File: src/rtl/seq_divider.sv
// Sequential 32-by-16 unsigned restoring divider, one quotient bit per clock.
// Optional macro DIV_ERR_FAST_EN: divide-by-zero/overflow skip the RUN phase.
module seq_divider (
  input  logic        clk,
  input  logic        reset,
  input  logic        start,
  input  logic [31:0] dividend,
  input  logic [15:0] divisor,
  output logic [15:0] quotient,
  output logic [15:0] remainder,
  output logic        busy,
  output logic        done,
  output logic        div_zero,
  output logic        overflow
);

  typedef enum logic [1:0] {
    IDLE = 2'd0,
    RUN  = 2'd1,
    DONE = 2'd2
  } state_t;

  state_t      state_r, state_s;
  logic [4:0]  cnt_r, cnt_s;
  logic [15:0] dvd_lo_r, dvd_lo_s;
  logic [15:0] dvs_r, dvs_s;
  logic [16:0] rem_r, rem_s;
  logic [15:0] quo_sh_r, quo_sh_s;
  logic        dz_r, dz_s;
  logic        ov_r, ov_s;

  logic [15:0] quotient_s, remainder_s;
  logic        busy_s, done_s, div_zero_s, overflow_s;

  logic [3:0]  bit_idx_s;
  logic [16:0] trial_s;
  logic        ge_s;
  logic [16:0] rem_step_s;
  logic [15:0] fin_q_s, fin_r_s;
  logic        in_dz_s, in_ov_s;

  // Forced result for an erroneous operation: {quotient, remainder}.
  function automatic logic [31:0] err_result(input logic dz, input logic [15:0] lo);
    logic [31:0] res;
    if (dz) begin
      res = {16'hFFFF, lo};
    end else begin
      res = {16'hFFFF, 16'h0000};
    end
    return res;
  endfunction

  // One restoring step plus the final result selection.
  always_comb begin
    bit_idx_s  = 4'd15 - cnt_r[3:0];
    trial_s    = {rem_r[15:0], dvd_lo_r[bit_idx_s]};
    ge_s       = (trial_s >= {1'b0, dvs_r});
    rem_step_s = trial_s;
    if (ge_s) begin
      rem_step_s = trial_s - {1'b0, dvs_r};
    end else begin
      rem_step_s = trial_s;
    end
    fin_q_s = {quo_sh_r[14:0], ge_s};
    fin_r_s = rem_step_s[15:0];
    if (dz_r || ov_r) begin
      {fin_q_s, fin_r_s} = err_result(dz_r, dvd_lo_r);
    end else begin
      fin_q_s = {quo_sh_r[14:0], ge_s};
      fin_r_s = rem_step_s[15:0];
    end
    in_dz_s = (divisor == 16'h0000);
    in_ov_s = (divisor != 16'h0000) && (dividend[31:16] >= divisor);
  end

  // Next-state and next-output logic.
  always_comb begin
    state_s     = state_r;
    cnt_s       = cnt_r;
    dvd_lo_s    = dvd_lo_r;
    dvs_s       = dvs_r;
    rem_s       = rem_r;
    quo_sh_s    = quo_sh_r;
    dz_s        = dz_r;
    ov_s        = ov_r;
    quotient_s  = quotient;
    remainder_s = remainder;
    busy_s      = busy;
    done_s      = 1'b0;
    div_zero_s  = div_zero;
    overflow_s  = overflow;
    case (state_r)
      IDLE: begin
        if (start) begin
          dvd_lo_s = dividend[15:0];
          dvs_s    = divisor;
          // R is seeded with the upper half; the 16 steps shift in the lower half.
          rem_s    = {1'b0, dividend[31:16]};
          cnt_s    = 5'd0;
          quo_sh_s = 16'h0000;
          dz_s     = in_dz_s;
          ov_s     = in_ov_s;
          state_s  = RUN;
          busy_s   = 1'b1;
`ifdef DIV_ERR_FAST_EN
          if (in_dz_s || in_ov_s) begin
            state_s                   = DONE;
            busy_s                    = 1'b0;
            done_s                    = 1'b1;
            {quotient_s, remainder_s} = err_result(in_dz_s, dividend[15:0]);
            div_zero_s                = in_dz_s;
            overflow_s                = in_ov_s;
          end else begin
            state_s = RUN;
          end
`endif
        end else begin
          state_s = IDLE;
        end
      end
      RUN: begin
        rem_s    = rem_step_s;
        quo_sh_s = {quo_sh_r[14:0], ge_s};
        cnt_s    = cnt_r + 5'd1;
        if (cnt_r == 5'd15) begin
          state_s     = DONE;
          busy_s      = 1'b0;
          done_s      = 1'b1;
          quotient_s  = fin_q_s;
          remainder_s = fin_r_s;
          div_zero_s  = dz_r;
          overflow_s  = ov_r;
        end else begin
          state_s = RUN;
        end
      end
      DONE: begin
        state_s = IDLE;
      end
      default: begin
        state_s = IDLE;
        busy_s  = 1'b0;
      end
    endcase
  end

  // State, datapath and output registers.
  always_ff @(posedge clk or posedge reset) begin
    if (reset) begin
      state_r   <= IDLE;
      cnt_r     <= 5'd0;
      dvd_lo_r  <= 16'h0000;
      dvs_r     <= 16'h0000;
      rem_r     <= 17'h00000;
      quo_sh_r  <= 16'h0000;
      dz_r      <= 1'b0;
      ov_r      <= 1'b0;
      quotient  <= 16'h0000;
      remainder <= 16'h0000;
      busy      <= 1'b0;
      done      <= 1'b0;
      div_zero  <= 1'b0;
      overflow  <= 1'b0;
    end else begin
      state_r   <= state_s;
      cnt_r     <= cnt_s;
      dvd_lo_r  <= dvd_lo_s;
      dvs_r     <= dvs_s;
      rem_r     <= rem_s;
      quo_sh_r  <= quo_sh_s;
      dz_r      <= dz_s;
      ov_r      <= ov_s;
      quotient  <= quotient_s;
      remainder <= remainder_s;
      busy      <= busy_s;
      done      <= done_s;
      div_zero  <= div_zero_s;
      overflow  <= overflow_s;
    end
  end

endmodule

File: config.mk
export PLATFORM = ihp-sg13g2
export DESIGN_NAME = seq_divider
export DESIGN_NICKNAME = d
export VERILOG_FILES = /design/src/rtl/seq_divider.sv
export SDC_FILE = /design/constraint.sdc
export NUM_CORES = 1
export LEC_CHECK = 0
export BUFFER_PORTS_ARGS = -buffer_cell sg13g2_buf_4
export CAP_MARGIN = 20
export CELL_PAD_IN_SITES_DETAIL_PLACEMENT = 1
export CELL_PAD_IN_SITES_GLOBAL_PLACEMENT = 1
export CORE_MARGIN = 24
export CORE_UTILIZATION = 45
export DETAILED_ROUTE_END_ITERATION = 16
export PLACE_DENSITY = 0.85
export RECOVER_POWER = 25
export SLEW_MARGIN = 0
export SYNTH_ARGS = -nofsm -noshare
export SYNTH_HDL_FRONTEND = slang
export SYNTH_SLANG_ARGS = --single-unit
File: constraint.sdc
create_clock -name clk -period 3.45 [get_ports clk]
set_clock_uncertainty 0.1 [all_clocks]
set_input_delay 1.035 -clock clk [delete_from_list [all_inputs] [get_ports clk]]
set_output_delay 1.035 -clock clk [all_outputs]
set_load 0.02 [all_outputs]
Word-level counts from Yosys, hierarchy flattened
Cells that the tools add are included.
{"block": "totals", "regBits": 108, "inputBits": 51, "word_cells": 56}
{"block": "classes", "n_addsub": 3, "order_cmp": 3, "n_eq_ne": 5, "muxes": 20, "bitwise_logic": 1, "reduce_logical": 10}
{"operator": "$mux 16", "count": 5}
{"operator": "$pmux 16 s2", "count": 1}
{"operator": "$pmux 15 s2", "count": 1}
{"operator": "$ge 17x16->1", "count": 1}
{"operator": "$ge 16x16->1", "count": 1}
{"operator": "$logic_not 16->1", "count": 1}
{"operator": "$reduce_bool 16->1", "count": 1}
{"operator": "$sub 16x16->16", "count": 1}
{"operator": "$mux 15", "count": 1}
{"operator": "$pmux 5 s2", "count": 1}
{"operator": "$mux 1", "count": 6}
{"operator": "$reduce_and 2->1", "count": 3}
{"operator": "$add 5x1->5 const B", "count": 1}
{"operator": "$eq 5x4->1 const B", "count": 1}
{"operator": "$lt 4x5->1 const B", "count": 1}
{"operator": "$mux 5", "count": 1}
{"operator": "$bmux 1 s4", "count": 1}
{"operator": "$ne 2x2->1 const B", "count": 2}
{"operator": "$pmux 2 s2", "count": 1}
{"operator": "$sub 4x4->4 const A", "count": 1}
{"operator": "$pmux 1 s3", "count": 1}
{"operator": "$reduce_and 3->1", "count": 1}
{"operator": "$eq 2x1->1 const B", "count": 1}
{"operator": "$eq 2x2->1 const B", "count": 1}
{"operator": "6 further kinds", "count": 6}

Longest topological paths before layout
Gate-level depths: netlist (run 1).
{"block": "logic_depth", "word_depth": 6, "ltp_mapped": 17, "ltp_nobuf": 13}

Least setup slack after synthesis (run 1)
Ideal clock, no wire load.
{"block": "synth_path", "kind": "register to register", "start": "register cnt_r[0]", "end": "register remainder[13]", "arrival_time_ps": 2196, "t_required_ps": 3225, "setup_slack_ps": 1030, "path_stages_with_launch": 17, "path_buffers": 3, "period_less_slack_ps": 2420, "path_cell_list": "dfrbpq_1 -> buf_16 -> mux4_1 -> mux2_2 -> a21o_1 -> a22oi_1 -> or4_1 -> o21ai_1 -> or2_1 -> buf_8 -> a221oi_1 -> or4_1 -> buf_4 -> or4_1 -> xnor2_1 -> a221oi_1 -> a21oi_1"}
{"block": "synth_between", "elab_chain_cells": 6}
{"element": "from (decl)", "line": "24", "rtl": "logic [4:0] cnt_r, cnt_s;"}
{"element": "from (signal assigned)", "line": "166", "rtl": "cnt_r <= cnt_s;"}
{"element": "$sub 4x4->4", "line": "55", "rtl": "bit_idx_s = 4'd15 - cnt_r[3:0];"}
{"element": "$bmux 1 s4", "line": "56", "rtl": "trial_s = {rem_r[15:0], dvd_lo_r[bit_idx_s]};"}
{"element": "$mux 1 (not written as such)", "line": "56"}
{"element": "$sub 16x16->16 or $ge 17x16->1 (tied branches)", "line": "60, 57"}
{"element": "$mux 16", "line": "59", "rtl": "if (ge_s) begin"}
{"element": "$mux 16", "line": "66", "rtl": "if (dz_r || ov_r) begin"}
{"element": "to (signal assigned)", "line": "174", "rtl": "remainder <= remainder_s;"}
{"element": "to (decl)", "line": "10", "rtl": "output logic [15:0] remainder,"}
Parallel ways exist; a longest one is shown, timed or not. The select of a mux whose other input is x is not followed.
A chain may end at the register's enable or synchronous reset.

Final worst setup path (run 1)
{"block": "layout_path", "start": "register cnt_r[0]", "end": "register rem_r[3]"}
{"block": "layout_between", "elab_chain_cells": 6}
{"element": "$sub 4x4->4 (*)", "line": "55"}
{"element": "$bmux 1 s4 (*)", "line": "56"}
{"element": "$mux 1 (not written as such) (*)", "line": "56"}
{"element": "$sub 16x16->16 or $ge 17x16->1 (tied branches)", "line": "60, 57"}
{"element": "$mux 16 (*)", "line": "59"}
{"element": "$pmux 16 s2 (*)", "line": "92", "rtl": "case (state_r)"}
{"element": "to (signal assigned)", "line": "169", "rtl": "rem_r <= rem_s;"}
{"element": "to (decl)", "line": "27", "rtl": "logic [16:0] rem_r, rem_s;"}
Mark *: on every way between the ends. The rest lies on a longest branch, timed or not. The select of a mux whose other input is x is not followed.

==> impl_metrics.yaml, run 1 <==
synthesis:
  syn_nets: 727
  ys.flop_type: "dfrbpq_1"
  synth_area_leaders: "dfrbpq_1 49%, o21ai_1 7.8%, mux2_1 5.2%"
  yosys_warnings: 1
  syn-cell-area_um2: 10800
  synth_seq_area_share_pct: 48.8
  synth.avg_cell_area_um2: 15.9
  yosys.area.top_type: "dfrbpq_1"
  synth_cell_types: 32
  synth_top_area_share_pct: 48.8
  synth_seq_cells: 107
  syn_inst: 676
critical_path:
  worstReg2RegStart: "cnt_r[0]"
  critical-path-top-delay-family: "simple AND/OR/NAND/NOR gates"
  worstPathCellList: "buf_1 > mux4_1 > mux2_2 > a21o_1 > a22oi_1 > or4_1 > o21ai_1 > or2_1 > a221oi_1 > or4_1 > buf_1 > nor2_1 > xnor2_1 > a22oi_1 > o21ai_1"
  startpoint: "cnt_r[0]"
  cpPeakStageDelay_ns: 0.36
  cp-end-kind: "register"
  crit_path_start_kind: "register"
  slowest_stage: "or4_1"
  cp_max_fo: 8
  critPathRequiredTime_ns: 3.50
  crit_buf_inv: 2
  cp.arrival_ns: 3.08
  crit_type: "register to register"
  rrSetupSlack_ns: 0.42
global_route:
  grt_start_max_net_pins: 17
  grt_pass1_wl_um: 39900
  grt_pass1_vias: 5499
  grt_util_all_layers_pct: 8.41
  grt-ovfl-total: 0
  antenna_found_initial: 0
finish:
  fillCellCount: 1556
  design_area_um2: 12700
  post-route-util_pct: 54.6
  drive_gt1_share_pct: 12.6
  final_cells: 795
  final_nets: 843
  syn_to_final_growth_pct: 18.6
  diodes: 0
timing:
  finalSetupTns_ns: 0
  grt_setup_unrepaired: "false"
  min_period_ns: 3.03
  relSlewSlack_pct: 79.2
  drv_fanout: 1
  slew_violations: 0
  setup_viol: 0
  max_freq_mhz: 330
  worst_pin_slew_ns: 0.523
  fin_crit_sh_pct: 87.8
  finalHoldViolCount: 0
die:
  io_pins: 87
  rows: 40
  die_h_um: 203
  taps: 0
  die_x_um: 203
  core_um2: 23400
  initial_core_util_pct: 46.0
  die-area_um2: 41000
place:
  dp_hpwl_um: 20600
  dp.cells: 773
  port_buffers: 86
  dpl_cell_area_um2: 12000
  finalWeightedCongestion: 0.554
clock_tree:
  cts_hold_buf: 0
  cts_tree: "done"
  cts_resized: 0
  worstSkewPairLatency_ns: 0.30
  numCtsBuffers: 17
  cts_setup_buffers: 0
  clock-root-buffer: "buf_8"
  cts.sink_count: 107
  path_clk_slew_ns: 0.03
  clk_path_buf_depth: 2
  h-tree-depth: 4
worst_hold_path:
  hold_path.class: "register to register"
  worstHoldStart: "quotient[4]"
detailed_routing:
  drt_iter0_drc: 362
  ant_nets: 0
  viasPerCell: 6.66
  wirelength_um: 25900
  drc: 0
  avgRoutedWirePerCell_um: 32.6
  dr.pass1.iters: 4
  vias: 5296
pwr:
  ir_worst_vdd_mv: 5.47
  leakagePower_uw: 0.668
  p_per_area_nw_per_um2: 497
  power_uw: 6330
job:
  cap_violations: 0
run_status:
  status: "finished, violations left"
  failed_checks: "fanout limit"
## power by group
group	switching (µW)	internal, µW
sequential	381	2460
combinational	1340	1090
clock	356	699
## worst register-to-register path, stage by stage, from the launching register on
cell	delay, ns
dfrbpq_1	0.24
buf_1	0.22
mux4_1	0.23
mux2_2	0.13
a21o_1	0.12
a22oi_1	0.12
or4_1	0.26
o21ai_1	0.13
or2_1	0.13
a221oi_1	0.10
or4_1	0.36
buf_1	0.19
nor2_1	0.12
xnor2_1	0.17
a22oi_1	0.13
o21ai_1	0.12
## sequential cells by signal, indices dropped and copies added, names as in the netlist
name       flops
dvd_lo_r      16
dvs_r         16
quotient      16
rem_r         16
remainder     16
quo_sh_r      15
cnt_r          5
busy           1
div_zero       1
done           1
dz_r           1
ov_r           1
overflow       1
state_r        1
## layer usage
| layer | up-vias | track usage, % | wire, µm |
|---|---|---|---|
| Metal4 | 0 | 0.394 | 1150 |
| Metal3 | 143 | 12.2 | 10500 |
| Metal2 | 2521 | 22.3 | 14300 |
| Metal1 | 2632 | - | - |
| Metal5 | - | 0 | 0 |
## area by class of cell
type / instances / area (µm²) / share of cell area, %
clock buffer: 17 / 749 / 5.88
timing repair buffer: 143 / 1640 / 12.9
multi-input combinational: 456 / 4730 / 37.1
clock inverter: 5 / 27.2 / 0.213
inverter: 67 / 365 / 2.86
sequential: 107 / 5240 / 41.1
## cell usage in the layout (no fill, tap or decap)
cell type      count
or3_1              1
a21o_1             7
dlygate4sd2_1      1
a21oi_1           30
or4_1              4
dfrbpq_1         107
or2_1              3
mux2_1            31
mux4_1             3
nor2_1            46
nor2b_1           18
xor2_1             8
and2_1             7
a221oi_1          12
nand2_1           61
nand3b_1           3
and3_1             2
nand4_1            2
xnor2_1           22
nand3_1            8
nor4_1             6
buf_8              1
inv_1             72
a22oi_1           45
nand2b_1          29
mux2_2             1
buf_1             60
o21ai_1           93
nor3_1            12
and4_1             2
buf_4             82
buf_16            16
## Yosys cell counts (2+ instances only)
master / n
inv_1: 67
buf_4: 4
nand2b_1: 29
nand3_1: 8
or2_1: 3
o21ai_1: 93
a21o_1: 7
a21oi_1: 30
nor4_1: 6
and4_1: 2
a221oi_1: 12
mux2_1: 31
and2_1: 7
buf_1: 39
mux4_1: 3
xor2_1: 8
nand2_1: 61
nor2_1: 46
nand3b_1: 3
nor3_1: 12
nand4_1: 2
nor2b_1: 18
dfrbpq_1: 107
a22oi_1: 45
or4_1: 4
xnor2_1: 22
and3_1: 2
## cells by family (layout without fill, tap and decap cells)
kind of cell | after synthesis | count (layout) | synth area share [%]
mux | 35 | 35 | 6.48
xor+xnor | 30 | 30 | 4.05
simple gates | 204 | 204 | 16.1
flops | 107 | 107 | 48.8
compound gates | 187 | 187 | 17.4
buf+inv | 113 | 232 | 7.29
## through the flow
stage	hold WS, ns	setup slack [ns]
after detailed placement	0.194	0.479
after CTS	0.204	0.462
after floorplan	0.174	0.269
after global routing	0.211	0.182
after global placement	0.190	0.719
final	0.197	0.422
## final timing paths
check,endpoint,cells after the start
setup / recovery,rem_r[3],15
hold / removal,quotient[4],2
setup reg to reg,rem_r[3],15
hold reg to reg,quotient[4],2
max in group asynchronous,dvs_r[8],5
min in group asynchronous,remainder[0],2
Power figures use the tool's default switching activity.
==> run 2, diff against run 1 <==
Settings changed: CTS_BUF_LIST set to sg13g2_buf_16.
==> run 2 against run 1 <==
  * Critical path type unchanged
  * Combinational power shrank 2%
  * Hold slack lost 0.00095 ns
  * Maximum frequency shrank 1.7%
  * Core utilization shrank 0.71 points
  * The flow still finishes with violations (fanout limit)
  * Power shrank 0.71%
  * Sequential cell count is the same
  * Critical path depth is the same
  * Final cell count is the same
  * Non-clock buffer count is the same
==> impl_metrics.yaml, run 2 (same netlist as run 1, synthesis figures left out) <==
critical_path:
  worstReg2RegStart: "cnt_r[0]"
  crit_type: "register to register"
  cp_max_fo: 8
  crit_path_start_kind: "register"
  slowest_stage: "mux4_1"
  worstPathCellList: "buf_1 > mux4_1 > mux2_2 > a21o_1 > a22oi_1 > or4_1 > o21ai_1 > or2_1 > a221oi_1 > or4_1 > buf_1 > nor2_1 > xnor2_1 > a22oi_1 > o21ai_1"
  cpPeakStageDelay_ns: 0.30
  cp-end-kind: "register"
  startpoint: "cnt_r[0]"
  critPathRequiredTime_ns: 3.42
  r2r_end: "rem_r[3]"
  cp.arrival_ns: 3.05
  rrSetupSlack_ns: 0.37
  crit_end: "rem_r[3]"
  reg2regPathDepth: 15
clock_tree:
  worstSkewPairLatency_ns: 0.23
  numCtsBuffers: 17
  clk_path_buf_depth: 2
  clock-root-buffer: "buf_16"
  cts.sink_count: 107
  cts_resized: 0
  h-tree-depth: 4
  cts_tree: "done"
  cts_hold_buf: 0
  cts_setup_buffers: 0
  path_clk_slew_ns: 0.03
detailed_routing:
  wirelength_um: 26000
  drc: 0
  dr.pass1.iters: 4
  ant_nets: 0
  drt_iter0_drc: 403
  viasPerCell: 6.67
  vias: 5300
  avgRoutedWirePerCell_um: 32.7
timing:
  finalSetupTns_ns: 0
  min_period_ns: 3.08
  finalHoldViolCount: 0
  worst_pin_slew_ns: 0.545
  grt_setup_unrepaired: "false"
  setup_viol: 0
  max_freq_mhz: 325
  relSlewSlack_pct: 78.3
  drv_fanout: 1
  slew_violations: 0
  fin_crit_sh_pct: 89.3
global_route:
  antenna_found_initial: 0
  grt_pass1_wl_um: 40000
  grt_util_all_layers_pct: 8.43
  grt_start_max_net_pins: 17
  grt-ovfl-total: 0
  grt_pass1_vias: 5490
place:
  dp.cells: 773
  finalWeightedCongestion: 0.554
  port_buffers: 86
  dpl_cell_area_um2: 12000
  dp_hpwl_um: 20600
worst_hold_path:
  hold_depth: 2
  worstHoldStart: "quotient[4]"
  hold_path.class: "register to register"
pwr:
  internal_power_uw: 4200
  power.share.clock_pct: 17.1
  seqPwrFrac_pct: 45.2
  comb_power_share_pct: 37.7
  p_switching_uw: 2090
  ir_worst_vdd_mv: 5.38
  p_per_area_nw_per_um2: 500
  netSwitchingFraction_pct: 33.2
  leakagePower_uw: 0.671
job:
  cap_violations: 0
finish:
  drive_gt1_share_pct: 9.31
  syn_to_final_growth_pct: 17.0
  diodes: 0
  mostFrequentLayoutCells: "107 x dfrbpq_1, 93 x o21ai_1, 86 x buf_1"
  final_cells: 795
  design_area_um2: 12600
  post-route-util_pct: 53.8
  layout.cells.most_common: "dfrbpq_1"
  final_nets: 843
die:
  taps: 0
  io_pins: 87
  die_h_um: 203
  die-area_um2: 41000
  core_um2: 23400
  initial_core_util_pct: 46.0
  rows: 40
  die_x_um: 203
run_status:
  status: "finished, violations left"
  failed_checks: "fanout limit"
-- run 2: cell count changes in the layout (fill, tap and decap cells not counted) --
cell	change
buf_8	-1
buf_16	+1
buf_4	-26
buf_1	+26
-- run 2: area by class of cell --
type | count | area (µm²)
flip-flops and latches | 107 | 5240
repair buffers | 143 | 1450
clock buffers | 17 | 771
clock inverters | 5 | 27.2
inverters | 67 | 365
multi-input cells | 456 | 4730
fillers | 1581 | 10800
-- run 2: worst min path at each step --
stage / slack, ns / endpoint
after floorplan: 0.17 / rem_r[2]
after global placement: 0.19 / cnt_r[4]
after detailed placement: 0.19 / quotient[4]
after CTS: 0.20 / quo_sh_r[14]
after global routing: 0.21 / quotient[4]
final: 0.20 / quotient[4]
-- run 2: routing by layer --
metal | vias to the layer above | wire length (µm) | share of wire, % | global-route usage, %
Metal1 | 2636 | - | - | -
Metal2 | 2518 | 14400 | 55 | 22.7
Metal5 | - | 0 | 0 | 0
Metal3 | 146 | 10400 | 40 | 11.9
Metal4 | 0 | 1230 | 4.7 | 0.372
-- run 2: power by group through the flow --
stage               Combinational, µW  Sequential [µW]  Clock [µW]
floorplan                        1790             2730           0
global placement                 2280             2840           0
detailed placement               2410             2860           0
CTS                              2450             2850        1090
global route                     2610             2900        1140
finish                           2370             2840        1070
-- run 2: critical path, delay by kind of cell, from the launching register on --
kind	cells	cell delay, ns
muxes	2	0.46
xor gates and xnor gates	1	0.16
buffers and inverters	2	0.44
AOI/OAI and AO/OA	6	0.84
DFF	1	0.24
and+or+nand+nor	4	0.68
-- run 2: through the flow --
step	total power (µW)	hold slack (ns)	setup slack, ns
after global routing	6640	0.210	0.155
after global placement	5110	0.190	0.719
after CTS	6390	0.203	0.421
after detailed placement	5270	0.194	0.479
final	6290	0.196	0.370
after floorplan	4520	0.174	0.269
==> run 3, diff against run 2 <==
Settings changed: RECOVER_POWER 25 to unset.
==> run 3 against run 2 <==
  * Clock power about the same
  * Worst setup slack better by 0.013 ns
  * Critical path depth unchanged
  * The flow still finishes with violations (fanout limit)
  * Cell area up 1.7%
  * Core utilization up 0.91 points
  * Wire length about the same
  * Sequential cell count unchanged
  * Final cell count unchanged
  * Critical endpoint is now rem_r[0]
  * Non-clock buffer count unchanged
==> impl_metrics.yaml, run 3 (same netlist as run 1, synthesis figures left out) <==
detailed_routing:
  avgRoutedWirePerCell_um: 32.7
  wirelength_um: 26000
  drt_iter0_drc: 352
  dr.pass1.iters: 4
  vias: 5300
  drc: 0
  viasPerCell: 6.67
  ant_nets: 0
clock_tree:
  clock-root-buffer: "buf_16"
  cts_hold_buf: 0
  numCtsBuffers: 17
  clk_path_buf_depth: 2
  cts.sink_count: 107
  cts_resized: 0
  cts_setup_buffers: 0
  worstSkewPairLatency_ns: 0.23
  cts_tree: "done"
  h-tree-depth: 4
  path_clk_slew_ns: 0.03
die:
  taps: 0
  die_x_um: 203
  core_um2: 23400
  initial_core_util_pct: 46.0
  die_h_um: 203
  die-area_um2: 41000
  rows: 40
  io_pins: 87
critical_path:
  crit_type: "register to register"
  r2r_end: "rem_r[0]"
  reg2regPathDepth: 15
  cp.arrival_ns: 3.05
  crit_path_start_kind: "register"
  rrSetupSlack_ns: 0.38
  cp_max_fo: 8
  cp-end-kind: "register"
  crit_end: "rem_r[0]"
  worstReg2RegStart: "cnt_r[0]"
  critPathRequiredTime_ns: 3.43
  startpoint: "cnt_r[0]"
timing:
  slew_violations: 0
  drv_fanout: 1
  fin_crit_sh_pct: 88.9
  worst_pin_slew_ns: 0.541
  grt_setup_unrepaired: "false"
  hold_slack_ns: 0.200
  finalHoldViolCount: 0
  max_freq_mhz: 326
  finalWorstSetupSlack_ns: 0.383
  setup_viol: 0
  finalSetupTns_ns: 0
  relSlewSlack_pct: 78.4
  min_period_ns: 3.07
place:
  port_buffers: 86
  place_ws_ns: 0.479
  dp_hpwl_um: 20600
  finalWeightedCongestion: 0.554
pwr:
  internal_power_uw: 4270
  seqPwrFrac_pct: 44.7
  power.share.clock_pct: 16.9
  leakagePower_uw: 0.665
  netSwitchingFraction_pct: 32.9
  comb_power_share_pct: 38.4
  ir_worst_vdd_mv: 5.48
  p_switching_uw: 2100
  p_per_area_nw_per_um2: 498
finish:
  drive_gt1_share_pct: 13.2
  layout.cells.most_common: "dfrbpq_1"
  mostFrequentLayoutCells: "107 x dfrbpq_1, 93 x o21ai_1, 86 x buf_4"
  diodes: 0
  syn_to_final_growth_pct: 19.0
  final_nets: 843
run_status:
  failed_checks: "fanout limit"
  status: "finished, violations left"
global_route:
  grt-ovfl-total: 0
  grt_pass1_wl_um: 40000
  antenna_found_initial: 0
  grt_pass1_vias: 5490
  grt_start_max_net_pins: 17
  grt_util_all_layers_pct: 8.43
job:
  cap_violations: 0
worst_hold_path:
  hold_path.class: "register to register"
## run 3: cell count changes in the layout (fill, tap and decap cells not counted), sizes merged
cell / change
buf: +1
dlygate4sd2: -1
## run 3: worst min-delay path by stage
stage	from	endpoint	slack (ns)	depth (start not counted)
after detailed placement	quotient[4]	quotient[4]	0.19	2
after global placement	cnt_r[4]	cnt_r[4]	0.19	2
after CTS	quo_sh_r[14]	quo_sh_r[14]	0.20	2
final	quo_sh_r[0]	quo_sh_r[0]	0.20	2
after floorplan	rem_r[2]	rem_r[2]	0.17	2
after global routing	quotient[4]	quotient[4]	0.21	2
## run 3: area by class of cell
cell class | instances | area [µm²]
inverters | 67 | 365
multi-input cells | 456 | 4730
clock inverters | 5 | 27.2
fillers | 1558 | 10600
flip-flops and latches | 107 | 5240
clock buffers | 17 | 771
repair buffers | 143 | 1660
## run 3: metal layers
layer	up-vias	routed length, µm	global-route usage [%]
Metal4	0	1070	0.372
Metal2	2522	14600	22.7
Metal3	144	10300	11.9
Metal1	2634	-	-
Metal5	-	0	0
## run 3: power groups by stage
stage          Clock (µW)  Sequential [µW]  Combinational [µW]
2_1_floorplan           0             2730                1790
3_3_place_gp            0             2840                2280
3_5_place_dp            0             2860                2410
4_1_cts              1090             2850                2450
5_1_grt              1140             2910                2680
6_report             1070             2850                2450
## run 3: worst max-delay path, cell delays in order (launching register included)
cell and delay (ns):
dfrbpq_1 0.24, buf_1 0.22, mux4_1 0.30, mux2_2 0.16, a21o_1 0.13, a22oi_1 0.17, or4_1 0.17, o21ai_1 0.08
or2_1 0.15, a221oi_1 0.20, or4_1 0.27, buf_1 0.22, nand2b_1 0.12, xor2_1 0.14, a22oi_1 0.12, o21ai_1 0.12
## run 3: through the flow
| stage | util, % | area [µm²] | cells | total power, µW |
|---|---|---|---|---|
| 6_report | 54.8 | 12800 | 795 | 6370 |
| 5_1_grt | 54.8 | 12800 | 795 | 6730 |
| 4_1_cts | 54.8 | 12800 | 795 | 6390 |
| 3_5_place_dp | 51.3 | 12000 | 773 | 5270 |
| 3_3_place_gp | 51.3 | 12000 | 773 | 5110 |
| 2_1_floorplan | - | 10800 | 676 | 4520 |
